`config.mk`:
```
export PLATFORM = asap7
export DESIGN_NAME = div_unit
export DESIGN_NICKNAME = d
export VERILOG_FILES = /design/src/rtl/div_unit_pkg.sv /design/src/rtl/div_unit.sv
export SDC_FILE = /design/constraint.sdc
export NUM_CORES = 1
export LEC_CHECK = 0
export BUFFER_PORTS_ARGS = -buffer_cell BUFx2_ASAP7_75t_R
export CAP_MARGIN = 20
export CORE_MARGIN = 1
export CORE_UTILIZATION = 55
export CORNER = BC
export CTS_BUF_LIST = BUFx8_ASAP7_75t_R
export CTS_CLUSTER_DIAMETER = 40
export CTS_CLUSTER_SIZE = 16
export DETAILED_ROUTE_END_ITERATION = 8
export GPL_ROUTABILITY_DRIVEN = 0
export MAX_ROUTING_LAYER = M5
export PLACE_DENSITY = 0.76
export SLEW_MARGIN = 15
export SYNTH_ARGS = -nofsm -noshare
export SYNTH_HDL_FRONTEND = slang
export SYNTH_SLANG_ARGS = --single-unit
```
`constraint.sdc`:
```
# times in ps, capacitances in fF
create_clock -name clk -period 376 [get_ports clk]
set_input_delay 18.8 -clock clk [delete_from_list [all_inputs] [get_ports clk]]
set_output_delay 18.8 -clock clk [all_outputs]
set_load 0.5 [all_outputs]
```
`src/rtl/div_unit_pkg.sv`:
```
// ============================================================================
// Module : div_unit_pkg
// Brief  : Shared RV32M divide opcodes and divider state encodings.
// Rev    : 1.0  initial release
// ============================================================================
`default_nettype none

package div_unit_pkg;

  localparam logic [2:0] F3_DIV  = 3'b100;
  localparam logic [2:0] F3_DIVU = 3'b101;
  localparam logic [2:0] F3_REM  = 3'b110;
  localparam logic [2:0] F3_REMU = 3'b111;

  typedef enum logic [1:0] {
    ST_IDLE = 2'b00,
    ST_CALC = 2'b01,
    ST_FIX  = 2'b10,
    ST_DONE = 2'b11
  } div_state_e;

endpackage

`default_nettype wire

```
`src/rtl/div_unit.sv`:
```
// ============================================================================
// Module : div_unit
// Brief  : Multi-cycle radix-2 restoring divider for RV32M DIV/DIVU/REM/REMU.
// Rev    : 1.0  initial release
// ============================================================================
`default_nettype none

module div_unit
  import div_unit_pkg::*;
#(
  parameter int XLEN = 32
) (
  input  logic            clk,
  input  logic            rst,
  input  logic            start_i,
  input  logic [2:0]      funct3_i,
  input  logic [XLEN-1:0] dividend_i,
  input  logic [XLEN-1:0] divisor_i,
  input  logic [4:0]      rd_addr_i,
  input  logic            flush_i,
  output logic            busy_o,
  output logic            done_o,
  output logic [XLEN-1:0] result_o,
  output logic [4:0]      rd_addr_o
);

  div_state_e      r_state;
  logic [4:0]      r_cnt;
  logic [2:0]      r_funct3;
  logic [4:0]      r_rd_tag;
  logic            r_neg_q;
  logic            r_neg_r;
  logic [XLEN-1:0] r_rem;
  logic [XLEN-1:0] r_quo;
  logic [XLEN:0]   r_dvsr;
  logic [XLEN-1:0] r_result;
  logic [4:0]      r_rd_out;

  logic            w_start_signed;
  logic            w_start_rem;
  logic            w_dvnd_neg;
  logic            w_dvsr_neg;
  logic [XLEN:0]   w_dvnd_ext;
  logic [XLEN:0]   w_dvsr_ext;
  logic [XLEN:0]   w_dvnd_abs;
  logic [XLEN:0]   w_dvsr_abs;
  logic            w_div_zero;
  logic            w_ovf;
  logic            w_is_rem;
  logic [XLEN:0]   w_shift_rem;
  logic [XLEN+1:0] w_trial;
  logic            w_borrow;
  logic [XLEN:0]   w_next_rem;
  logic            w_unused;

  assign w_start_signed = (funct3_i == F3_DIV) || (funct3_i == F3_REM);
  assign w_start_rem    = (funct3_i == F3_REM) || (funct3_i == F3_REMU);
  assign w_dvnd_neg     = w_start_signed & dividend_i[XLEN-1];
  assign w_dvsr_neg     = w_start_signed & divisor_i[XLEN-1];

  // 33-bit magnitudes so that |0x80000000| stays representable
  assign w_dvnd_ext = {w_dvnd_neg, dividend_i};
  assign w_dvsr_ext = {w_dvsr_neg, divisor_i};
  assign w_dvnd_abs = w_dvnd_neg ? -w_dvnd_ext : w_dvnd_ext;
  assign w_dvsr_abs = w_dvsr_neg ? -w_dvsr_ext : w_dvsr_ext;

  assign w_div_zero = (divisor_i == '0);
  assign w_ovf      = w_start_signed && (dividend_i == {1'b1, {(XLEN-1){1'b0}}})
                      && (divisor_i == '1);
  assign w_is_rem   = (r_funct3 == F3_REM) || (r_funct3 == F3_REMU);

  // One restoring step: shift rem:quo left, trial-subtract, keep on no borrow
  assign w_shift_rem = {r_rem, r_quo[XLEN-1]};
  assign w_trial     = {1'b0, w_shift_rem} - {1'b0, r_dvsr};
  assign w_borrow    = w_trial[XLEN+1];
  assign w_next_rem  = w_borrow ? w_shift_rem : w_trial[XLEN:0];

  assign w_unused = &{1'b0, w_next_rem[XLEN], w_dvnd_abs[XLEN]};

  always_ff @(posedge clk) begin
    if (rst) begin
      r_state  <= ST_IDLE;
      r_cnt    <= '0;
      r_funct3 <= '0;
      r_rd_tag <= '0;
      r_neg_q  <= 1'b0;
      r_neg_r  <= 1'b0;
      r_rem    <= '0;
      r_quo    <= '0;
      r_dvsr   <= '0;
      r_result <= '0;
      r_rd_out <= '0;
    end else begin
      case (r_state)
        ST_IDLE: begin
          if (start_i && !flush_i) begin
            r_funct3 <= funct3_i;
            r_rd_tag <= rd_addr_i;
            r_neg_q  <= w_dvnd_neg ^ w_dvsr_neg;
            r_neg_r  <= w_dvnd_neg;
            r_rem    <= '0;
            r_quo    <= w_dvnd_abs[XLEN-1:0];
            r_dvsr   <= w_dvsr_abs;
            r_cnt    <= 5'd31;
            // Divide-by-zero takes precedence over signed overflow
            if (w_div_zero) begin
              r_result <= w_start_rem ? dividend_i : '1;
              r_rd_out <= rd_addr_i;
              r_state  <= ST_DONE;
            end else if (w_ovf) begin
              r_result <= w_start_rem ? '0 : dividend_i;
              r_rd_out <= rd_addr_i;
              r_state  <= ST_DONE;
            end else begin
              r_state  <= ST_CALC;
            end
          end
        end
        ST_CALC: begin
          if (flush_i) begin
            r_state <= ST_IDLE;
          end else begin
            r_rem <= w_next_rem[XLEN-1:0];
            r_quo <= {r_quo[XLEN-2:0], ~w_borrow};
            if (r_cnt == 5'd0) begin
              r_state <= ST_FIX;
            end else begin
              r_cnt <= r_cnt - 5'd1;
            end
          end
        end
        ST_FIX: begin
          if (flush_i) begin
            r_state <= ST_IDLE;
          end else begin
            if (w_is_rem) begin
              r_result <= r_neg_r ? -r_rem : r_rem;
            end else begin
              r_result <= r_neg_q ? -r_quo : r_quo;
            end
            r_rd_out <= r_rd_tag;
            r_state  <= ST_DONE;
          end
        end
        ST_DONE: r_state <= ST_IDLE;
        default: r_state <= ST_IDLE;
      endcase
    end
  end

  assign busy_o    = (r_state != ST_IDLE);
  assign done_o    = (r_state == ST_DONE);
  assign result_o  = r_result;
  assign rd_addr_o = r_rd_out;

endmodule

`default_nettype wire

```
== Word-level counts from Yosys, hierarchy flattened ==
Cells that the tools add are included.

* Reduce and logical (&&, ||, !) cells: 18
* Eq/ne operators: 16
* Bitwise logic cells: 4
* Mux-type cells: 35
* Add/subtract/negate cells: 6

{| class="wikitable"
|+ Operators by type and width
! operator !! number
|-
| 32-bit two-way mux || 15
|-
| 32-bit case mux with 2 select lines || 3
|-
| 32-bit negator || 3
|-
| 32-bit == test (second input constant) || 2
|-
| 5-bit two-way mux || 7
|-
| 33-bit by 33-bit subtractor with 34-bit output || 1
|-
| 33-bit two-way mux || 1
|-
| 33-bit negator || 1
|-
| 32-bit zero test || 1
|-
| 5-bit case mux with 2 select lines || 2
|-
| 3-bit == test (second input constant) || 5
|-
| 2-bit two-way mux || 6
|-
| 2-bit inequality test (second input constant) || 4
|-
| 2-bit case mux with 4 select lines || 1
|-
| 4-bit AND reduction || 2
|-
| 3-bit inequality test (second input constant) || 2
|-
| 2-bit nonzero test || 3
|-
| 5-bit zero test || 1
|-
| 5-bit by 1-bit subtractor with 5-bit output (second input constant) || 1
|-
| 2-bit == test (second input constant) || 2
|-
| 2-bit AND reduction || 2
|-
| 1-bit logical AND || 3
|-
| 1-bit logical OR || 3
|-
| 3-bit AND reduction || 1
|-
| 6 further kinds || 7
|}

* Input port bits: 76
* Output and inout port bits: 39
* Bits in registers: 151

== Logic depth before layout (Yosys ltp) ==
* Word-level depth: 8
* Depth in mapped cells: 13
* Gate-level depth less buffers: 12

== Least setup slack after synthesis ==
OpenSTA, ideal clock, no wires.

* Kind: register to register
* Start point: register r_rem[3]
* End point: register r_result[28] (netlist: result_o[28])
* Clock period less this slack: 313.0 ps
* Library setup time: 10.1 ps
* Data required time: 365.9 ps
* Cell stages (with the launch flop): 11
* Data arrival time: 302.9 ps
* Path slack: 63.0 ps
* Cell sequence: DFFHQNx1 > BUFx2 > AND5x1 > AND5x1 > AND5x1 > AO21x1 > OA21x2 > XNOR2x2 > OA211x2 > OR3x1 > OA211x2

* Longest elaborated chain between the ends: 5

{| class="wikitable"
|+ RTL lines
! element !! RTL line !! text
|-
| start, declared || div_unit.sv:33 || <nowiki>logic [XLEN-1:0] r_rem;</nowiki>
|-
| start signal, assigned || div_unit.sv:123 || <nowiki>r_rem <= w_next_rem[XLEN-1:0];</nowiki>
|-
| 32-bit negator || div_unit.sv:137 || <nowiki>r_result <= r_neg_r ? -r_rem : r_rem;</nowiki>
|-
| 32-bit two-way mux || div_unit.sv:137 ||
|-
| 32-bit two-way mux || div_unit.sv:136 || <nowiki>if (w_is_rem) begin</nowiki>
|-
| 32-bit two-way mux || div_unit.sv:133 || <nowiki>if (flush_i) begin</nowiki>
|-
| 32-bit case mux with 2 select lines || div_unit.sv:94 || <nowiki>case (r_state)</nowiki>
|-
| end signal, assigned || div_unit.sv:107 || <nowiki>r_result <= w_start_rem ? dividend_i : '1;</nowiki>
|-
| end signal, assigned || div_unit.sv:137 ||
|-
| end signal, assigned || div_unit.sv:139 || <nowiki>r_result <= r_neg_q ? -r_quo : r_quo;</nowiki>
|-
| end, declared || div_unit.sv:36 || <nowiki>logic [XLEN-1:0] r_result;</nowiki>
|}

No other way between the ends. The select of a mux whose other input is x is not followed.
A chain may end at the register's enable or synchronous reset.

== Worst setup path in the final report ==
* Start point: register r_rem[12]
* End point: register r_rem[26]

* Longest elaborated chain between the ends: 4

{| class="wikitable"
|+ RTL lines
! element !! RTL line !! text
|-
| 33-bit by 33-bit subtractor with 34-bit output || div_unit.sv:74 || <nowiki>assign w_trial = {1'b0, w_shift_rem} - {1'b0, r_dvsr};</nowiki>
|-
| 32-bit two-way mux || div_unit.sv:76 || <nowiki>assign w_next_rem = w_borrow ? w_shift_rem : w_trial[XLEN:0];</nowiki>
|-
| 32-bit two-way mux || div_unit.sv:120 || <nowiki>if (flush_i) begin</nowiki>
|-
| 32-bit case mux with 2 select lines || div_unit.sv:94 ||
|}

No other way between the ends. The select of a mux whose other input is x is not followed.

==> flow_metrics.tcl <==
set metrics [dict create \
    fp.dieW_um 20.9 \
    crit_cells 10 \
    io_pins 115 \
    rows 69 \
    max_freq_mhz 2990 \
    dpl-instance-area_um2 203 \
    power_uw 1730 \
    worst-setup-path-type "register to register" \
    via_per_inst 8.45 \
    syn_area_um2 197 \
    use_m4_pct 3.15 \
    mostFrequentLayoutCell "DFFHQNx1" \
    cp.buffers_inverters 2 \
    area_growth_pct 6.08 \
    drive_gt1_share_pct 46.9 \
    clock-sinks 149 \
    grt_pass1_wl_mm 7.00 \
    relSlewSlack_pct 47.5 \
    ys.flop_type "DFFHQNx1" \
    placed_cells 1775 \
    syn-num-nets 1683 \
    dr.pass1.iters 5 \
    synth-async-reset-ratio_pct 0 \
    initial_utilization_pct 56.0 \
    whs_ps 3.35 \
    min_path_type "input port to register" \
    fin_cells 1819 \
    cap_violations 0 \
    yosysWarnings 1 \
    cts_tree "built" \
    insertion_delay_ps 51 \
    finalClockSkew_ps 4.72 \
    powerDensity_mw_per_mm2 8300 \
    endpoint "r_rem[26]" \
    m2_usage_pct 30.2 \
    crit_path_end_kind "register" \
    grt_pass1_vias 13600 \
    grt_util_all_layers_pct 16.1 \
    rsz0062_at_grt "false" \
    hold_viol_final 0 \
    hpwlAfterDp_mm 3.44 \
    cp_slowest_cell "DFFHQNx1" \
    final_area_um2 209 \
    die_h_um 20.9 \
    hp-start "rd_addr_i[0]" \
    synthCells 1606 \
    finalCritPeriodShare_pct 88.9 \
    cts_buffer_depth 2 \
    startpoint_type "register" \
    max_stage_delay_ps 55 \
    status "finished clean" \
    drc 0 \
    timing.rr.end "r_rem[26]" \
    crit_chain "INVx1 -> OA211x2 -> OA211x2 -> OR3x1 -> OR4x1 -> AO22x1 -> BUFx3 -> OR2x2 -> AND2x2 -> AOI221x1" \
    worst_pin_slew_ps 168 \
    wl_mm 4.55 \
    ant_nets 0 \
    cp_max_fo 16 \
    numCtsBuffers 17 \
    r2r_setup_slack_ps 42 \
    grt_max_degree 86 \
    synth_seq_area_share_pct 22.1 \
    htreeDepth 4 \
    critPathTopFamily "simple AND/OR/NAND/NOR gates" \
    use_m3_pct 24.8 \
    cp_data_required_time_ps 412 \
    cp-startpoint "r_rem[12]" \
    clk_pin_slew_ps 15 \
    synth.avg_cell_area_um2 0.122 \
    yosysUniqueCellTypes 41 \
    fp.dieArea_um2 437 \
    grt-ovfl-total 0 \
    via_count 15400 \
    layout_common_cells "DFFHQNx1 (149), OA211x2 (137), XNOR2x2 (131)" \
    io_buffers 114 \
    finalSetupViolCount 0 \
    wire_per_inst_um 2.50 \
    path_common_cell "OA211x2" \
    antennaDiodeCount 0 \
    r2r.worst_path.cells 10 \
    busiest_layer "M2" \
    ys_seq_elements 149 \
    cts_root_buf "BUFx8" \
    vdd_drop_max_mv 2.65 \
    nNetsFinal 1745 \
    drv_slew 0 \
    critical_path_arrival_ps 370 \
    setup-tns-final_ps 0 \
    min_period_ps 334 \
    timing.rr.start "r_rem[12]" \
    core_um2 351 \
    first_iter_violations 339 \
    n_fill_cell 1928 \
    cellLeakagePower_uw 0.153 \
]
## how the worst min path moves through the flow
stage,endpoint,slack (ps),cells past startpoint
after floorplan,r_funct3[1],30,1
after global placement,rd_addr_o[1],40,1
after detailed placement,rd_addr_o[2],40,1
after CTS,r_rd_tag[0],0.2,3
after global routing,result_o[21],0.8,4
final,r_rd_tag[0],3,3
## metal layers
metal	routed length (um)	vias to the layer above	part of all wire, %
M1	-	5903	-
M2	1760	8404	39
M3	2180	985	48
M4	540	87	12
M5	71	0	1.6
M6	0	0	0
M7	0	-	0
## registers in the layout, summed over array words and instances (netlist names)
signal,count
r_cnt,5
r_dvsr,32
r_funct3,2
r_neg_q,1
r_neg_r,1
r_quo,32
r_rd_tag,5
r_rem,32
r_state,2
rd_addr_o,5
result_o,32
## metrics by stage
| stage | utilization, % | worst slack, ps |
|---|---|---|
| 3_3_place_gp | 57.9 | 36.0 |
| 5_1_grt | 59.4 | 35.4 |
| 6_report | 59.4 | 41.8 |
| 3_5_place_dp | 57.9 | 33.2 |
| 2_1_floorplan | - | 63.0 |
| 4_1_cts | 59.4 | 45.9 |
## power by group
group / leakage (uW) / internal (uW) / switching, uW
sequential: 0.0244 / 643 / 50.0
clock: 0.00372 / 241 / 266
combinational: 0.125 / 289 / 243
total: 0.153 / 1170 / 559
## cell families (layout without fill, tap and decap cells)
logic type                 count (synthesis)  in the layout  synth area share, %
adders and majority gates                 11             11                0.771
DFF                                      149            149                 22.1
xor gates and xnor gates                 172            172                 14.0
AOI/OAI and AO/OA                        541            541                 32.3
buffers and inverters                    227            302                 7.09
and+or+nand+nor                          506            506                 23.7
## synthesized netlist by cell type (all sizes together) (19+ instances only)
| library cell | count | area share [%] |
|---|---|---|
| DFFHQN | 149 | 22 |
| OA211 | 137 | 8.1 |
| XNOR2 | 131 | 11 |
| AO21 | 129 | 5.7 |
| BUF | 123 | 4.8 |
| NAND2 | 107 | 4.8 |
| INV | 104 | 2.3 |
| OA21 | 101 | 5.2 |
| AND2 | 98 | 4.4 |
| OR3 | 88 | 3.9 |
| AND3 | 62 | 2.8 |
| XOR2 | 41 | 3.3 |
| OAI21 | 38 | 2.3 |
| NOR2 | 37 | 1.6 |
| OR2 | 36 | 1.6 |
| AO32 | 32 | 1.9 |
| AND4 | 29 | 1.5 |
| AOI211 | 27 | 2.4 |
| AO221 | 19 | 1.4 |
## cell type report
class	instances	area (um2)	share of cell area, %
Multi-Input combinational cell	1230	139	66.8
Sequential cell	149	43.4	20.8
Timing Repair Buffer	166	12.9	6.17
Inverter	104	4.56	2.19
Tap cell	138	4.02	1.93
Clock buffer	18	3.15	1.51
Clock inverter	14	1.28	0.615
## what timing repair did
| item | 4_1_cts | 5_1_grt |
|---|---|---|
| endpoints found under the hold margin | 17 | 0 |
| endpoints found under the setup margin | 0 | 0 |
| hold buffers | 12 | 0 |
| resized for setup | 0 | 0 |
| setup buffers | 0 | 0 |
## worst reg2reg max path: stages, from the launching register on
cell and delay (ps):
DFFHQNx1 55, INVx1 24, OA211x2 34, OA211x2 22
OR3x1 22, OR4x1 34, AO22x1 32, BUFx3 25
OR2x2 36, AND2x2 24, AOI221x1 11
(Power assumes the default switching activity.)
